<file path="src/rtl/apb_uart_pkg.sv">
// ---------------------------------------------------------------------------
// apb_uart_pkg
// Shared definitions for the APB front-end of the UART core:
//   - register address map (8-bit byte addresses)
//   - bridge FSM state encoding
//   - request-kind encoding produced by the address decoder
//   - helper functions that map a request kind to read direction / strobes
// ---------------------------------------------------------------------------
package apb_uart_pkg;

    localparam logic [7:0] BAUD_ADDR    = 8'h00;
    localparam logic [7:0] FRAME_ADDR   = 8'h04;
    localparam logic [7:0] PARITY_ADDR  = 8'h08;
    localparam logic [7:0] SBITS_ADDR   = 8'h0C;
    localparam logic [7:0] TX_DATA_ADDR = 8'h10;
    localparam logic [7:0] RX_DATA_ADDR = 8'h14;

    typedef enum logic [1:0] {
        IDLE  = 2'd0,
        ISSUE = 2'd1,
        RESP  = 2'd2,
        ERR   = 2'd3
    } bridge_state_t;

    typedef enum logic [2:0] {
        REQ_CFG_WR  = 3'd0,
        REQ_CFG_RD  = 3'd1,
        REQ_TX      = 3'd2,
        REQ_RX      = 3'd3,
        REQ_ILLEGAL = 3'd4
    } req_kind_t;

    // True for request kinds whose completion returns core read data.
    function automatic logic is_read_kind(input req_kind_t kind);
        return (kind == REQ_CFG_RD) || (kind == REQ_RX);
    endfunction

    // One-hot strobe vector {TX, RX, CFG_WR, CFG_RD} for a request kind.
    function automatic logic [3:0] kind_strobes(input req_kind_t kind);
        logic [3:0] strobes;
        case (kind)
            REQ_TX:     strobes = 4'b1000;
            REQ_RX:     strobes = 4'b0100;
            REQ_CFG_WR: strobes = 4'b0010;
            REQ_CFG_RD: strobes = 4'b0001;
            default:    strobes = 4'b0000;
        endcase
        return strobes;
    endfunction

endpackage

</file>
<file path="src/rtl/apb_uart_addr_decode.sv">
// ---------------------------------------------------------------------------
// apb_uart_addr_decode
// Purely combinational classification of an APB access.
//   paddr_i  : APB address
//   pwrite_i : 1 = write
//   kind_o   : request kind; REQ_ILLEGAL for unmapped addresses, writes to
//              RX_DATA and reads from TX_DATA
// ---------------------------------------------------------------------------
module apb_uart_addr_decode
    import apb_uart_pkg::*;
#(
    parameter int ADDR_WIDTH = 8
) (
    input  logic [ADDR_WIDTH-1:0] paddr_i,
    input  logic                  pwrite_i,
    output req_kind_t             kind_o
);

    // Address/direction to request-kind lookup.
    always_comb begin
        kind_o = REQ_ILLEGAL;
        case (paddr_i)
            ADDR_WIDTH'(BAUD_ADDR),
            ADDR_WIDTH'(FRAME_ADDR),
            ADDR_WIDTH'(PARITY_ADDR),
            ADDR_WIDTH'(SBITS_ADDR): begin
                if (pwrite_i) begin
                    kind_o = REQ_CFG_WR;
                end else begin
                    kind_o = REQ_CFG_RD;
                end
            end
            ADDR_WIDTH'(TX_DATA_ADDR): begin
                if (pwrite_i) begin
                    kind_o = REQ_TX;
                end else begin
                    kind_o = REQ_ILLEGAL;
                end
            end
            ADDR_WIDTH'(RX_DATA_ADDR): begin
                if (pwrite_i) begin
                    kind_o = REQ_ILLEGAL;
                end else begin
                    kind_o = REQ_RX;
                end
            end
            default: kind_o = REQ_ILLEGAL;
        endcase
    end

endmodule

</file>
<file path="src/rtl/apb_uart_apb_bridge.sv">
// ---------------------------------------------------------------------------
// apb_uart_apb_bridge
// APB3 slave that turns setup/access phases into level-held request strobes
// for the UART core and returns PRDATA/PREADY/PSLVERR once the core answers,
// a timeout fires, or the access is rejected locally.
//
// Ports
//   PCLK, PRESETn                 clock, synchronous active-low reset
//   PSEL/PENABLE/PWRITE/PADDR/PWDATA  APB request
//   PRDATA/PREADY/PSLVERR         APB response (registered)
//   write_data_out/config_address latched PWDATA/PADDR for the core
//   TX_detect/RX_detect/config_write_detect/config_read_detect
//                                 request strobes (one-hot, held until done)
//   read_data_in/uart_ready/uart_error  core response
// ---------------------------------------------------------------------------
module apb_uart_apb_bridge
    import apb_uart_pkg::*;
#(
    parameter int DATA_WIDTH     = 32,
    parameter int ADDR_WIDTH     = 8,
    parameter int TIMEOUT_CYCLES = 1048575
) (
    input  logic                  PCLK,
    input  logic                  PRESETn,
    input  logic                  PSEL,
    input  logic                  PENABLE,
    input  logic                  PWRITE,
    input  logic [ADDR_WIDTH-1:0] PADDR,
    input  logic [DATA_WIDTH-1:0] PWDATA,
    output logic [DATA_WIDTH-1:0] PRDATA,
    output logic                  PREADY,
    output logic                  PSLVERR,
    output logic [DATA_WIDTH-1:0] write_data_out,
    output logic [ADDR_WIDTH-1:0] config_address,
    output logic                  TX_detect,
    output logic                  RX_detect,
    output logic                  config_write_detect,
    output logic                  config_read_detect,
    input  logic [DATA_WIDTH-1:0] read_data_in,
    input  logic                  uart_ready,
    input  logic                  uart_error
);

    localparam int              CNT_W    = $clog2(TIMEOUT_CYCLES + 1);
    localparam logic [CNT_W-1:0] CNT_LAST = CNT_W'(TIMEOUT_CYCLES - 1);

    bridge_state_t          state_q,   state_d;
    req_kind_t              kind_q,    kind_d;
    logic [CNT_W-1:0]       cnt_q,     cnt_d;
    logic [DATA_WIDTH-1:0]  prdata_q,  prdata_d;
    logic                   pready_q,  pready_d;
    logic                   pslverr_q, pslverr_d;
    logic [DATA_WIDTH-1:0]  wdata_q,   wdata_d;
    logic [ADDR_WIDTH-1:0]  addr_q,    addr_d;
    logic [3:0]             strobe_q,  strobe_d;
    req_kind_t              dec_kind_s;

    apb_uart_addr_decode #(
        .ADDR_WIDTH (ADDR_WIDTH)
    ) u_decode (
        .paddr_i  (PADDR),
        .pwrite_i (PWRITE),
        .kind_o   (dec_kind_s)
    );

    // Next-state and next-output logic. Outputs are computed for the state
    // being entered so that every port is driven straight from a flop.
    always_comb begin
        state_d   = state_q;
        kind_d    = kind_q;
        cnt_d     = cnt_q;
        wdata_d   = wdata_q;
        addr_d    = addr_q;
        prdata_d  = '0;
        pready_d  = 1'b0;
        pslverr_d = 1'b0;
        strobe_d  = 4'b0000;
        case (state_q)
            IDLE: begin
                if (PSEL && !PENABLE) begin
                    addr_d  = PADDR;
                    wdata_d = PWDATA;
                    kind_d  = dec_kind_s;
                    cnt_d   = '0;
                    if (dec_kind_s == REQ_ILLEGAL) begin
                        state_d   = ERR;
                        pready_d  = 1'b1;
                        pslverr_d = 1'b1;
                    end else begin
                        state_d  = ISSUE;
                        strobe_d = kind_strobes(dec_kind_s);
                    end
                end else begin
                    state_d = IDLE;
                end
            end
            ISSUE: begin
                if (!PSEL) begin
                    // Master abandoned the transfer: drop the request silently.
                    state_d = IDLE;
                end else if ((cnt_q != '0) && uart_ready) begin
                    // cnt_q == 0 is the first request cycle; a ready seen
                    // there may be left over from the previous transfer.
                    state_d   = RESP;
                    pready_d  = 1'b1;
                    pslverr_d = uart_error;
                    if (is_read_kind(kind_q)) begin
                        prdata_d = read_data_in;
                    end else begin
                        prdata_d = '0;
                    end
                end else if (cnt_q == CNT_LAST) begin
                    state_d   = RESP;
                    pready_d  = 1'b1;
                    pslverr_d = 1'b1;
                end else begin
                    cnt_d    = cnt_q + CNT_W'(1);
                    strobe_d = kind_strobes(kind_q);
                end
            end
            RESP: begin
                state_d = IDLE;
            end
            ERR: begin
                state_d = IDLE;
            end
            default: begin
                state_d = IDLE;
            end
        endcase
    end

    // State and output registers with synchronous active-low reset.
    always_ff @(posedge PCLK) begin
        if (!PRESETn) begin
            state_q   <= IDLE;
            kind_q    <= REQ_ILLEGAL;
            cnt_q     <= '0;
            prdata_q  <= '0;
            pready_q  <= 1'b0;
            pslverr_q <= 1'b0;
            wdata_q   <= '0;
            addr_q    <= '0;
            strobe_q  <= 4'b0000;
        end else begin
            state_q   <= state_d;
            kind_q    <= kind_d;
            cnt_q     <= cnt_d;
            prdata_q  <= prdata_d;
            pready_q  <= pready_d;
            pslverr_q <= pslverr_d;
            wdata_q   <= wdata_d;
            addr_q    <= addr_d;
            strobe_q  <= strobe_d;
        end
    end

    assign PRDATA              = prdata_q;
    assign PREADY              = pready_q;
    assign PSLVERR             = pslverr_q;
    assign write_data_out      = wdata_q;
    assign config_address      = addr_q;
    assign TX_detect           = strobe_q[3];
    assign RX_detect           = strobe_q[2];
    assign config_write_detect = strobe_q[1];
    assign config_read_detect  = strobe_q[0];

endmodule

</file>
<file path="config.mk">
export PLATFORM = asap7
export DESIGN_NAME = apb_uart_apb_bridge
export DESIGN_NICKNAME = d
export VERILOG_FILES = /design/src/rtl/apb_uart_pkg.sv /design/src/rtl/apb_uart_addr_decode.sv /design/src/rtl/apb_uart_apb_bridge.sv
export SDC_FILE = /design/constraint.sdc
export NUM_CORES = 1
export LEC_CHECK = 0
export ABC_CLOCK_PERIOD_IN_PS = 530
export BUFFER_PORTS_ARGS = -buffer_cell BUFx3_ASAP7_75t_R
export CORE_AREA = 1 1 11.2 12.4
export CORNER = BC
export DETAILED_ROUTE_END_ITERATION = 10
export DIE_AREA = 0 0 12.2 13.4
export PLACE_DENSITY_LB_ADDON = 0.1
export SETUP_SLACK_MARGIN = 2.0
export SLEW_MARGIN = 25
export SYNTH_ARGS = -nofsm -noshare
export SYNTH_HDL_FRONTEND = slang
export SYNTH_HIERARCHICAL = 1
export SYNTH_MINIMUM_KEEP_SIZE = 0
export SYNTH_SLANG_ARGS = --single-unit
export TNS_END_PERCENT = 5
</file>
<file path="constraint.sdc">
# times in ps, capacitances in fF
create_clock -name PCLK -period 530 [get_ports PCLK]
set_input_delay 132.5 -clock PCLK [delete_from_list [all_inputs] [get_ports PCLK]]
set_output_delay 132.5 -clock PCLK [all_outputs]
set_load 5 [all_outputs]
</file>
<file path="asap7_excerpts/config.mk">
# From asap7/config.mk (excerpt)
# A value set with ?= is a default, which the design's own settings replace.
export DONT_USE_CELLS          = *x1p*_ASAP7* *xp*_ASAP7*
export DONT_USE_CELLS          += SDF* ICG*
export PLACE_DENSITY ?= 0.60
export MIN_ROUTING_LAYER       ?= M2
export MIN_CLK_ROUTING_LAYER   ?= M4
export MAX_ROUTING_LAYER       ?= M7
</file>
<file path="asap7_excerpts/tech.lef">
# From asap7/lef/asap7_tech_1x_201209.lef (excerpt)
LAYER M2
  TYPE ROUTING ;
  DIRECTION HORIZONTAL ;
  WIDTH 0.018 ;
  PITCH 0.045 0.036 ;
END M2
LAYER M3
  TYPE ROUTING ;
  DIRECTION VERTICAL ;
  PITCH 0.036 ;
  WIDTH 0.018 ;
END M3
LAYER M4
  TYPE ROUTING ;
  DIRECTION HORIZONTAL ;
  PITCH 0.048 ;
  WIDTH 0.024 ;
END M4
LAYER M5
  TYPE ROUTING ;
  DIRECTION VERTICAL ;
  PITCH 0.048 ;
  WIDTH 0.024 ;
END M5
LAYER M6
  TYPE ROUTING ;
  DIRECTION HORIZONTAL ;
  PITCH 0.064 ;
  WIDTH 0.032 ;
END M6
LAYER M7
  TYPE ROUTING ;
  DIRECTION VERTICAL ;
  PITCH 0.064 ;
  WIDTH 0.032 ;
  TYPE ROUTING ;
  DIRECTION VERTICAL ;
END M7
# From asap7/lef/asap7sc7p5t_28_R_1x_220121a.lef (excerpt)
SITE asap7sc7p5t
  CLASS CORE ;
  SIZE 0.054 BY 0.270 ;
END asap7sc7p5t
</file>
<file path="asap7_excerpts/setRC.tcl">
# From asap7/setRC.tcl (excerpt)
# kohm/um and fF/um, for estimates until the routed wires are extracted.
set_layer_rc -layer M2 -resistance 4.62311E-02 -capacitance 1.84542E-01
set_layer_rc -layer M3 -resistance 3.63251E-02 -capacitance 1.53955E-01
set_layer_rc -layer M4 -resistance 2.03083E-02 -capacitance 1.89434E-01
set_layer_rc -layer M5 -resistance 1.93005E-02 -capacitance 1.71593E-01
set_layer_rc -layer M6 -resistance 1.18619E-02 -capacitance 1.76146E-01
set_layer_rc -layer M7 -resistance 1.25311E-02 -capacitance 1.47030E-01
set_wire_rc -signal -resistance 3.23151E-02 -capacitance 1.73323E-01
set_wire_rc -clock -resistance 5.13971E-02 -capacitance 1.44549E-01
</file>
<file path="asap7_excerpts/cells.lib">
/* An excerpt, not the whole library; the values are those that the flow read. It holds, for a
   selection of cell families, the type with the most instances after synthesis of run 1. It also
   covers part of the worst setup path after synthesis of run 1. Delay tables are given for some
   arcs of that path, cut to the rows and columns near its slews and loads. Of an arc's conditions,
   only those that set its delay on the path are kept. Further tables are examples, with their first
   few index points only. Units and nominal conditions, the same in each file, are given once. Other
   cells, attributes and tables are omitted. */
/* asap7/lib/NLDM/asap7sc7p5t_INVBUF_RVT_FF_nldm_220122.lib.gz */
library (asap7sc7p5t_INVBUF_RVT_FF_nldm_211120) {
  delay_model : table_lookup;
  capacitive_load_unit (1,ff);
  leakage_power_unit : "1pW";
  time_unit : "1ps";
  voltage_unit : "1V";
  nom_temperature : 0;
  nom_voltage : 0.77;
  operating_conditions (PVT_0P77V_0C) {
    process : 1;
    temperature : 0;
    voltage : 0.77;
  }
  lu_table_template (delay_template_7x7_x1) {
    variable_1 : input_net_transition;
    variable_2 : total_output_net_capacitance;
  }
  cell (INVx1_ASAP7_75t_R) {
    area : 0.04374;
    leakage_power () {
      value : 32.6162;
    }
    pin (Y) {
      direction : output;
      function : "!A";
    }
    pin (A) {
      direction : input;
      capacitance : 0.683716;
    }
  }
  cell (INVx2_ASAP7_75t_R) {
    area : 0.05832;
    pin (Y) {
      direction : output;
      function : "!A";
      timing () {
        related_pin : "A";
        timing_sense : negative_unate;
        timing_type : combinational;
        cell_rise (delay_template_7x7_x1) {
          index_1 ("10, 20");
          index_2 ("2.88, 5.76, 11.52");
          values ( \
            "8.52927, 12.3304, 19.9639", \
            "11.2629, 15.8389, 23.4689" \
          );
        }
      }
    }
    pin (A) {
      direction : input;
      capacitance : 1.32045;
    }
  }
}
/* asap7/lib/NLDM/asap7sc7p5t_OA_RVT_FF_nldm_211120.lib.gz */
library (asap7sc7p5t_OA_RVT_FF_nldm_211120) {
  lu_table_template (delay_template_7x7_x1) {
    variable_1 : input_net_transition;
    variable_2 : total_output_net_capacitance;
  }
  power_lut_template (power_template_7x7_x1) {
    variable_1 : input_transition_time;
    variable_2 : total_output_net_capacitance;
  }
  cell (OA211x2_ASAP7_75t_R) {
    area : 0.11664;
    leakage_power () {
      value : 109.87;
    }
    pin (Y) {
      direction : output;
      function : "(A1 * B * C) + (A2 * B * C)";
      internal_power () {
        related_pin : "C";
        when : "(!A1 * A2 * B)";
        rise_power (power_template_7x7_x1) {
          index_1 ("5, 10, 20");
          index_2 ("1.44, 2.88, 5.76");
          values ( \
            "0.241871, 0.248194, 0.257926", \
            "0.239628, 0.245737, 0.255553", \
            "0.236844, 0.242005, 0.245015" \
          );
        }
      }
    }
    pin (A1) {
      direction : input;
      capacitance : 0.541166;
    }
    pin (A2) {
      direction : input;
      capacitance : 0.570419;
    }
    pin (B) {
      direction : input;
      capacitance : 0.437017;
    }
    pin (C) {
      direction : input;
      capacitance : 0.447261;
    }
  }
  cell (OA31x2_ASAP7_75t_R) {
    area : 0.2187;
    pin (Y) {
      direction : output;
      function : "(A1 * B1) + (A2 * B1) + (A3 * B1)";
      timing () {
        related_pin : "B1";
        timing_sense : positive_unate;
        timing_type : combinational;
        when : "(A1 * A2 * !A3)";
        cell_fall (delay_template_7x7_x1) {
          index_1 ("5, 10, 20");
          index_2 ("1.44, 2.88");
          values ( \
            "18.9508, 21.6418", \
            "20.6819, 23.3729", \
            "24.0233, 26.6975" \
          );
        }
      }
    }
    pin (A1) {
      direction : input;
      capacitance : 0.976859;
    }
    pin (A2) {
      direction : input;
      capacitance : 0.981166;
    }
    pin (A3) {
      direction : input;
      capacitance : 1.15869;
    }
    pin (B1) {
      direction : input;
      capacitance : 0.556164;
    }
  }
}
/* asap7/lib/NLDM/asap7sc7p5t_SIMPLE_RVT_FF_nldm_211120.lib.gz */
library (asap7sc7p5t_SIMPLE_RVT_FF_nldm_250407) {
  lu_table_template (delay_template_7x7) {
    variable_1 : input_net_transition;
    variable_2 : total_output_net_capacitance;
  }
  cell (NOR2x1_ASAP7_75t_R) {
    area : 0.08748;
    pin (Y) {
      direction : output;
      function : "(!A * !B)";
      timing () {
        related_pin : "B";
        timing_sense : negative_unate;
        timing_type : combinational;
        cell_fall (delay_template_7x7) {
          index_1 ("10, 20");
          index_2 ("0.72, 1.44");
          values ( \
            "7.09374, 9.07232", \
            "8.81029, 11.4265" \
          );
        }
      }
    }
    pin (A) {
      direction : input;
      capacitance : 1.08944;
    }
    pin (B) {
      direction : input;
      capacitance : 1.10419;
    }
  }
  cell (OR4x1_ASAP7_75t_R) {
    area : 0.10206;
    pin (Y) {
      direction : output;
      function : "(A) + (B) + (C) + (D)";
      timing () {
        related_pin : "C";
        timing_sense : positive_unate;
        timing_type : combinational;
        cell_fall (delay_template_7x7) {
          index_1 ("20, 40");
          index_2 ("0.72, 1.44");
          values ( \
            "27.6714, 30.5369", \
            "30.6466, 33.6204" \
          );
        }
      }
    }
    pin (A) {
      direction : input;
      capacitance : 0.65693;
    }
    pin (B) {
      direction : input;
      capacitance : 0.613645;
    }
    pin (C) {
      direction : input;
      capacitance : 0.612334;
    }
    pin (D) {
      direction : input;
      capacitance : 0.630443;
    }
  }
}
/* asap7/lib/NLDM/asap7sc7p5t_SEQ_RVT_FF_nldm_220123.lib */
library (asap7sc7p5t_SEQ_RVT_FF_nldm_220123) {
  power_lut_template (passive_power_template_7x1) {
    variable_1 : input_transition_time;
  }
  cell (DFFHQNx1_ASAP7_75t_R) {
    area : 0.2916;
    leakage_power () {
      value : 150.698;
    }
    pin (QN) {
      direction : output;
      function : "IQN";
    }
    pin (CLK) {
      direction : input;
      capacitance : 0.52201;
      internal_power () {
        when : "(!D * !QN)";
        fall_power (passive_power_template_7x1) {
          index_1 ("5, 10, 20");
          values ( \
            "0.729938, 0.724046, 0.718802" \
          );
        }
      }
    }
    pin (D) {
      direction : input;
      capacitance : 0.62135;
    }
    ff (IQN,IQNN) {
      clocked_on : "CLK";
      next_state : "!D";
    }
  }
}
</file>
# The excerpt's cells in the synthesized netlist of run 1
# synth_cells_by_type
lib_cell	n	total_area_um2
INVx1	110	4.811
DFFHQNx1	103	30.035
OA211x2	48	5.599
NOR2x1	5	0.437
OR4x1	3	0.306
OA31x2	2	0.437
INVx2	1	0.058
other types (30)	215	20.879
all cells	487	62.563

# Worst setup path after synthesis of run 1, arc by arc
# Ideal clock, no wire load.
# synth_path_start
path_type	input to register
port_arrival_ps	132.5
# synth_arcs
lib_cell	arc	edges	input_transition_ps	load_cap_fF	cell_delay_ps
OR5x1	E -> Y	fall -> fall	0.0	2.64	38.2
OR4x1	C -> Y	fall -> fall	21.4	1.32	30.3
INVx2	A -> Y	fall -> rise	13.1	3.01	9.6
NOR2x1	B -> Y	rise -> fall	12.0	1.15	8.7
AND3x1	C -> Y	fall -> fall	14.1	3.22	20.6
OA21x2	A2 -> Y	fall -> fall	17.9	1.10	20.1
OA31x2	B1 -> Y	fall -> fall	7.4	1.17	19.3
AND2x2	A -> Y	fall -> fall	9.0	0.62	14.9
# synth_path_end
t_arrival_ps	294.0
t_required_ps	523.8
path_slack_ps	229.8

==> flow_metrics.py, run 1 <==
metrics = {
    "synthesis": {
        "postSynth.asyncResetShare_pct": 0,
        "synthFlopType": "DFFHQNx1",
        "yosysSeqAreaShare_pct": 48.0,
        "ys_seq_elements": 103,
        "synth_top_area_share_pct": 48.0,
        "ys_types": 37,
        "synthCells": 487,
        "synth_area_um2": 62.6,
        "synth_top_area_cell": "DFFHQNx1",
        "synthesis.area_per_instance_um2": 0.128,
        "ys_warn_count": 33,
        "synth.area.top_cells": "DFFHQNx1 (48%), OA211x2 (8.9%), INVx1 (7.7%)",
        "syn_nets": 566,
    },
    "final_layout": {
        "drive_above_1_share_pct": 53.4,
        "layout_commonest_cell": "BUFx3",
        "final_cells": 719,
        "fillCellCount": 596,
        "nets": 711,
        "final_cell_mix": "BUFx3 (157), INVx1 (110), DFFHQNx1 (103)",
        "n_antenna_cell": 0,
        "area.growth.synth_to_final_pct": 27.2,
    },
    "floorplanning": {
        "die-area_um2": 163,
        "die_w_um": 12.2,
        "rows": 41,
        "start_util_pct": 55.7,
        "die_h_um": 13.4,
        "floorplan.io_pins": 157,
        "core_area_um2": 112,
    },
    "clock_network": {
        "cts_setup_buffers": 0,
        "cts_buffers": 9,
        "clk_pin_slew_ps": 26,
        "cts_max_level": 3,
        "cts_tree": "built",
        "cts_buffer_depth": 2,
        "root_buffer": "BUFx4",
        "post_cts_resized": 0,
        "clk_latency_ps": 52,
        "cts.hold.buffers_added": 0,
        "clock_sinks": 103,
    },
    "sta": {
        "fmax_mhz": 3300,
        "max_slew_margin_pct": 29.1,
        "skew_ps": 5.19,
        "rsz0062_at_grt": "false",
        "hold_viol_final": 0,
        "tns_ps": 0,
        "period_share_pct": 57.2,
        "worst_pin_slew_ps": 227,
        "period_needed_ps": 303,
        "hold_slack_ps": 43.0,
        "maxSlewViolCount": 0,
        "setup_viol": 0,
    },
    "critical_path": {
        "rrSetupSlack_ps": 256,
        "rr_worst_depth": 5,
        "r2r-start": "cnt_q[9]",
        "critPathLaunchType": "primary input",
        "cp-end-kind": "register",
        "cpMaxStageDelayCell": "OAI22x1",
        "critPathLaunch": "PENABLE",
        "worst-path-stages": 7,
        "cp_cell_sequence": "BUFx3 -> INVx1 -> AND4x2 -> BUFx3 -> OAI22x1 -> OR3x4 -> AOI211x1",
        "timing.rr.end": "cnt_q[17]",
        "worstPathArrival_ps": 341,
        "path_buf_inv": 3,
        "critPathKind": "in -> reg",
        "endpoint": "cnt_q[13]",
        "crit_top_cell": "BUFx3",
        "required_ps": 568,
        "cp_top_family": "simple AND/OR/NAND/NOR gates",
        "crit_path_max_incr_delay_ps": 65,
        "crit_fanout": 49,
    },
    "power_and_ir_drop": {
        "ir_worst_vdd_mv": 3.95,
        "powerDensity_mw_per_mm2": 8040,
        "cellLeakagePower_nw": 54.9,
    },
    "drt": {
        "drt_wl_total_um": 1280,
        "ant_nets": 0,
        "num_vias": 4625,
        "wl_per_cell_um": 1.78,
        "vias_per_cell": 6.43,
        "drcViolationCount": 0,
        "drt-initial-drc-count": 116,
        "dr.pass1.iters": 2,
    },
    "grt": {
        "grt_pass1_wl_um": 2030,
        "grt_pass1_vias": 4416,
        "overflow": 0,
        "grt_max_degree": 70,
        "track_usage_pct": 9.45,
    },
    "placement": {
        "portBuffers": 156,
        "gp_congestion": 0.527,
        "hpwl_um": 940,
        "placed_cells_incl_taps": 703,
    },
    "run_status": {
        "status": "complete, no violations",
    },
    "worst_hold_path": {
        "hold_path.startpoint": "cnt_q[6]",
        "hold_class": "reg -> reg",
    },
    "run": {
        "drv_cap": 0,
    },
}
cell type report:
class | instances | area [um2] | share of cell area, %
flip-flops and latches | 103 | 30.0 | 37.7
multi-input cells | 250 | 25.7 | 32.3
repair buffers | 157 | 13.7 | 17.3
inverters | 111 | 4.87 | 6.12
well taps | 82 | 2.39 | 3.00
clock buffers | 11 | 1.79 | 2.25
clock inverters | 5 | 1.02 | 1.28
metal layers:
layer	share of wire [%]	wire [um]	track usage [%]	vias to the layer above
M1	-	-	-	1879
M2	41	519	22.6	2373
M3	44	565	17.2	281
M4	9.4	120	2.37	92
M5	5.8	74	4.52	0
M6	0	0	0	0
M7	0	0	0	-
synthesized netlist by cell type, types with 2 or more instances:
cell type	n
OA21x2	8
OR3x1	7
BUFx6f	3
OA31x2	2
OR3x2	3
AND3x1	15
OR4x1	3
OAI21x1	3
AOI211x1	2
AOI221x1	2
DFFHQNx1	103
AO21x1	15
BUFx3	2
NOR2x1	5
AO32x1	7
OR4x2	3
AND2x2	41
AND4x1	9
INVx1	110
OR2x4	2
AO221x2	2
NAND2x1	5
NOR3x1	2
AND5x1	3
AND4x2	3
OR2x2	45
OR5x1	4
OR3x4	4
OA211x2	48
AND3x2	2
BUFx2	18
worst min-delay path by stage:
stage | endpoint | slack [ps] | cells past startpoint
finish | cnt_q[6] | 43 | 1
global route | cnt_q[6] | 45 | 1
CTS | cnt_q[6] | 43 | 1
detailed placement | cnt_q[6] | 42 | 1
global placement | cnt_q[6] | 41 | 1
floorplan | cnt_q[6] | 40 | 1
metrics by stage:
step	setup WS [ps]	area, um2	util [%]	total power [W]
after detailed placement	172	76.8	68.3	0.000437
after CTS	221	79.6	70.8	0.000642
final	227	79.6	70.8	0.000640
after floorplan	230	62.6	-	0.000401
after global placement	172	76.8	68.3	0.000436
after global routing	220	79.6	70.8	0.000655
state kept, by name (all words and copies together) (netlist names):
signal,cells
config_address,8
state_q,2
write_data_out,32
cnt_q,20
kind_q,3
PSLVERR,1
PRDATA,32
strobe_q,4
PREADY,1
power breakdown:
part	switching, W	internal, W
Clock	0.000113	0.000101
Sequential	0.00000406	0.000307
Combinational	0.0000579	0.0000561
cells by family after synthesis:
family | after synthesis | share of synthesized area, %
and+or+nand+nor | 156 | 23.4
DFF | 103 | 48.0
xor gates and xnor gates | 1 | 0.256
buffers and inverters | 134 | 10.9
AOI/OAI and AO/OA | 93 | 17.5
Power figures use the tool's default switching activity.
==> run 2, diff against run 1 <==
- ABC_CLOCK_PERIOD_IN_PS: 530 -> 274
- CORE_AREA: 1 1 11.2 12.4 -> 1 1 12.2 13.5
- DIE_AREA: 0 0 12.2 13.4 -> 0 0 13.2 14.5
- clock period: 530 -> 274 ps (I/O delays scaled with it)
==> run 2 against run 1 <==
  * Global-route usage is 0.88 points lower
  * Clock skew is 1.8 ps lower
  * Critical path depth stayed put
  * Wire length is 4.7% higher
  * Largest cell class unchanged
  * Combinational power is 95% higher
  * Sequential share of layout area is 0.14 points lower
  * Highest routed layer unchanged
==> flow_metrics.py, run 2 (synthesis results as in run 1) <==
metrics = {
    "drt": {
        "drt_wl_total_um": 1340,
        "m4_length_um": 109,
        "num_vias": 4680,
        "ant_nets": 0,
        "drt-initial-drc-count": 103,
        "drcViolationCount": 0,
        "vias_per_cell": 6.36,
        "wl_m3_um": 608,
        "m2_length_um": 538,
        "dr.pass1.iters": 4,
        "wl_per_cell_um": 1.82,
    },
    "clock_network": {
        "cts_setup_buffers": 0,
        "root_buffer": "BUFx4",
        "post_cts_resized": 0,
        "cts.hold.buffers_added": 0,
        "cts_max_level": 3,
        "cts_buffer_depth": 2,
        "clk_pin_slew_ps": 23,
        "clock_sinks": 103,
        "cts_buffers": 9,
        "cts_tree": "built",
        "clk_latency_ps": 50,
    },
    "power_and_ir_drop": {
        "cellLeakagePower_nw": 55.1,
        "total_power_w": 0.00119,
        "ir_worst_vdd_mv": 7.10,
        "powerDensity_mw_per_mm2": 14900,
    },
    "sta": {
        "period_needed_ps": 247,
        "tns_ps": 0,
        "rsz0062_at_grt": "false",
        "setup_viol": 0,
        "max_slew_margin_pct": 76.3,
        "worst_slack_ps": 27.5,
        "fmax_mhz": 4060,
        "hold_viol_final": 0,
        "period_share_pct": 90.0,
        "skew_ps": 3.39,
        "maxSlewViolCount": 0,
        "worst_pin_slew_ps": 75.7,
    },
    "final_layout": {
        "final_cell_mix": "BUFx3 (164), INVx1 (110), DFFHQNx1 (103)",
        "fin_util_pct": 57.8,
        "drive_above_1_share_pct": 53.9,
        "n_antenna_cell": 0,
        "final_area_um2": 79.9,
        "nets": 718,
        "area.growth.synth_to_final_pct": 27.7,
        "layout_commonest_cell": "BUFx3",
    },
    "floorplanning": {
        "rows": 46,
        "core_area_um2": 138,
        "floorplan.io_pins": 157,
        "die_w_um": 13.2,
        "die_h_um": 14.5,
        "die-area_um2": 191,
        "start_util_pct": 45.3,
    },
    "critical_path": {
        "cp_top_family": "simple AND/OR/NAND/NOR gates",
        "r2r-start": "cnt_q[4]",
        "critPathLaunchType": "register",
        "timing.rr.end": "cnt_q[8]",
        "rrSetupSlack_ps": 27,
        "path_buf_inv": 1,
        "crit_fanout": 22,
        "cp_cell_sequence": "OR4x1 -> OR5x1 -> OA21x2 -> OAI22x1 -> BUFx3 -> OR3x1 -> AND3x2",
        "cpMaxStageDelayCell": "DFFHQNx1",
        "cp-end-kind": "register",
        "worstPathArrival_ps": 288,
        "critPathKind": "reg -> reg",
        "crit_path_max_incr_delay_ps": 55,
        "rr_worst_depth": 7,
        "required_ps": 316,
    },
    "worst_hold_path": {
        "hold_class": "in -> reg",
        "hold_path.startpoint": "read_data_in[28]",
        "hold_path_end": "PRDATA[28]",
        "holdPathStages": 2,
    },
    "placement": {
        "place_area_um2": 77.7,
        "pre_cts_ws_ps": 19.5,
        "portBuffers": 156,
        "gp_congestion": 0.526,
        "hpwl_um": 1020,
    },
    "grt": {
        "grt_pass1_wl_um": 2110,
        "overflow": 0,
        "grt_pass1_vias": 4434,
        "grt_max_degree": 40,
        "track_usage_pct": 8.57,
    },
    "run": {
        "drv_cap": 0,
    },
    "run_status": {
        "status": "complete, no violations",
    },
}
[run 2: cell types whose count changed in the layout (fill, tap and decap cells not counted)]
| cell | delta |
|---|---|
| CKINVDCx6p67 | -1 |
| INVx3 | +1 |
| BUFx12 | +3 |
| INVx8 | -1 |
| BUFx3 | +7 |
| BUFx24 | -2 |
[run 2: where the power goes]
group	internal, W	total, W	switching, W	leakage, nW
clock network	0.000165	0.000365	0.000201	1.68
logic	0.000108	0.000222	0.000114	36.6
registers	0.000594	0.000602	0.00000796	16.8
total	0.000866	0.00119	0.000322	55.1
[run 2: worst max path at each step]
stage,from,endpoint,slack [ps],cells past startpoint
2_1_floorplan,PADDR[5],PSLVERR,38,8
3_3_place_gp,PADDR[5],PSLVERR,21,9
4_1_cts,cnt_q[4],cnt_q[8],32,7
3_5_place_dp,PADDR[5],PSLVERR,20,9
6_report,cnt_q[4],cnt_q[8],27,7
5_1_grt,cnt_q[4],cnt_q[8],22,7
[run 2: routing by layer]
metal  vias to the layer above  track usage [%]  share of wire (%)
M2                        2412             19.2                 40
M5                           0             3.89                6.1
M3                         281             16.5                 45
M4                          94             2.43                8.1
M7                           -                0                  0
M1                        1893                -                  -
M6                           0                0                  0
[run 2: stage by stage]
step | cells | hold slack, ps
after floorplan | 487 | 39.8
after global placement | 720 | 42.2
after detailed placement | 720 | 41.6
after CTS | 736 | 26.1
after global routing | 736 | 24.1
final | 736 | 27.6
[run 2: area by class of cell]
class,count,area [um2]
fill,763,58.3
sequential,103,30.0
multi-input combinational,250,25.7
timing repair buffer,164,14.3
inverter,111,4.87
tap,92,2.68
clock buffer,12,1.62
clock inverter,4,0.598
==> run 3, diff against run 2 <==
- CORE_AREA: 1 1 12.2 13.5 -> 1 1 13.1 14.5
- DIE_AREA: 0 0 13.2 14.5 -> 0 0 14.1 15.5
==> run 3 against run 2 <==
  * Sequential cell count is the same
  * Global-route usage shrank 0.93 points
  * Via count shrank 0.92%
  * Critical path depth is the same
  * Largest power group unchanged
==> flow_metrics.py, run 3 (synthesis results as in run 1) <==
metrics = {
    "sta": {
        "hold_slack_ps": 26.8,
        "skew_ps": 4.06,
        "setup_viol": 0,
        "worst_pin_slew_ps": 57.5,
        "hold_viol_final": 0,
        "fmax_mhz": 4080,
        "period_needed_ps": 245,
        "period_share_pct": 89.4,
        "maxSlewViolCount": 0,
        "tns_ps": 0,
        "max_slew_margin_pct": 82.0,
        "worst_slack_ps": 29.1,
        "rsz0062_at_grt": "false",
    },
    "critical_path": {
        "cp_cell_sequence": "OR3x2 -> OR5x1 -> OA21x2 -> OAI22x1 -> BUFx3 -> OR3x1 -> AND3x2",
        "required_ps": 317,
        "cp_top_family": "simple AND/OR/NAND/NOR gates",
        "critPathLaunchType": "register",
        "cp-end-kind": "register",
        "critPathKind": "reg -> reg",
        "cpMaxStageDelayCell": "DFFHQNx1",
        "crit_path_max_incr_delay_ps": 50,
        "path_buf_inv": 1,
        "crit_fanout": 22,
        "worstPathArrival_ps": 288,
    },
    "run_status": {
        "status": "complete, no violations",
    },
    "clock_network": {
        "cts_max_level": 3,
        "cts.hold.buffers_added": 0,
        "post_cts_resized": 0,
        "cts_buffers": 9,
        "root_buffer": "BUFx4",
        "cts_setup_buffers": 0,
        "cts_buffer_depth": 2,
        "cts_tree": "built",
        "clock_sinks": 103,
        "clk_pin_slew_ps": 24,
        "clk_latency_ps": 51,
    },
    "final_layout": {
        "nets": 719,
        "layout_commonest_cell": "BUFx3",
        "drive_above_1_share_pct": 54.0,
        "n_antenna_cell": 0,
        "fillCellCount": 834,
        "final_cell_mix": "BUFx3 (165), INVx1 (110), DFFHQNx1 (103)",
        "final_area_um2": 80.2,
        "area.growth.synth_to_final_pct": 28.3,
        "multi_input_area_um2": 25.7,
        "final-seq-area_um2": 30.0,
        "final_cells": 743,
    },
    "run": {
        "drv_cap": 0,
    },
    "floorplanning": {
        "floorplan.io_pins": 157,
        "die_h_um": 15.5,
        "rows": 49,
        "start_util_pct": 39.3,
        "core_area_um2": 159,
        "die_w_um": 14.1,
        "die-area_um2": 219,
    },
    "placement": {
        "pre_cts_ws_ps": 18.9,
        "hpwl_um": 1050,
        "portBuffers": 156,
        "placed_cells_incl_taps": 727,
        "gp_congestion": 0.549,
        "place_area_um2": 77.9,
    },
    "drt": {
        "drcViolationCount": 0,
        "dr.pass1.iters": 4,
        "drt_wl_total_um": 1390,
        "drt-initial-drc-count": 86,
        "vias_per_cell": 6.24,
        "ant_nets": 0,
        "wl_per_cell_um": 1.87,
        "num_vias": 4637,
    },
    "grt": {
        "grtUsagem2_pct": 16.6,
        "track_usage_pct": 7.64,
        "grt_pass1_wl_um": 2120,
        "busiest_layer": "M2",
        "grt_max_degree": 33,
        "overflow": 0,
        "grt_pass1_vias": 4367,
        "grt_use_m3_pct": 14.4,
        "use_m4_pct": 2.45,
    },
    "power_and_ir_drop": {
        "powerDensity_mw_per_mm2": 15300,
        "cellLeakagePower_nw": 55.6,
        "ir_worst_vdd_mv": 3.88,
    },
    "worst_hold_path": {
        "hold_class": "in -> reg",
    },
}
[run 3: final timing paths]
kind                                  startpoint          to  slack (ps)  cells after the start
worst max-delay path                    cnt_q[9]    cnt_q[8]          29                      7
worst min-delay path            read_data_in[28]  PRDATA[28]          27                      2
worst max register to register          cnt_q[9]    cnt_q[8]          29                      7
worst min register to register          cnt_q[6]    cnt_q[6]          43                      1
[run 3: report_power, final]
group          switching (W)  internal [W]
Sequential        0.00000779      0.000594
Combinational       0.000114      0.000108
Clock               0.000212      0.000192
Total               0.000334      0.000893
[run 3: through the flow]
| stage | power (W) | utilization, % |
|---|---|---|
| after floorplan | 0.000776 | - |
| after global placement | 0.000846 | 48.9 |
| after detailed placement | 0.000847 | 48.9 |
| after CTS | 0.00124 | 50.4 |
| after global routing | 0.00126 | 50.4 |
| final | 0.00123 | 50.4 |
[run 3: area by class of cell]
class                           instances  area share (%)
Inverter                              111            6.07
Multi-Input combinational cell        250            32.1
Clock inverter                          5           0.654
Sequential cell                       103            37.4
Tap cell                               98            3.56
Timing Repair Buffer                  165            18.0
Clock buffer                           11            2.23
[run 3: per-layer routing]
metal / part of all wire (%) / routed length [um]
M2: 39 / 536
M3: 44 / 618
M4: 10 / 143
M5: 6.8 / 94
M6: 0 / 0
M7: 0 / 0
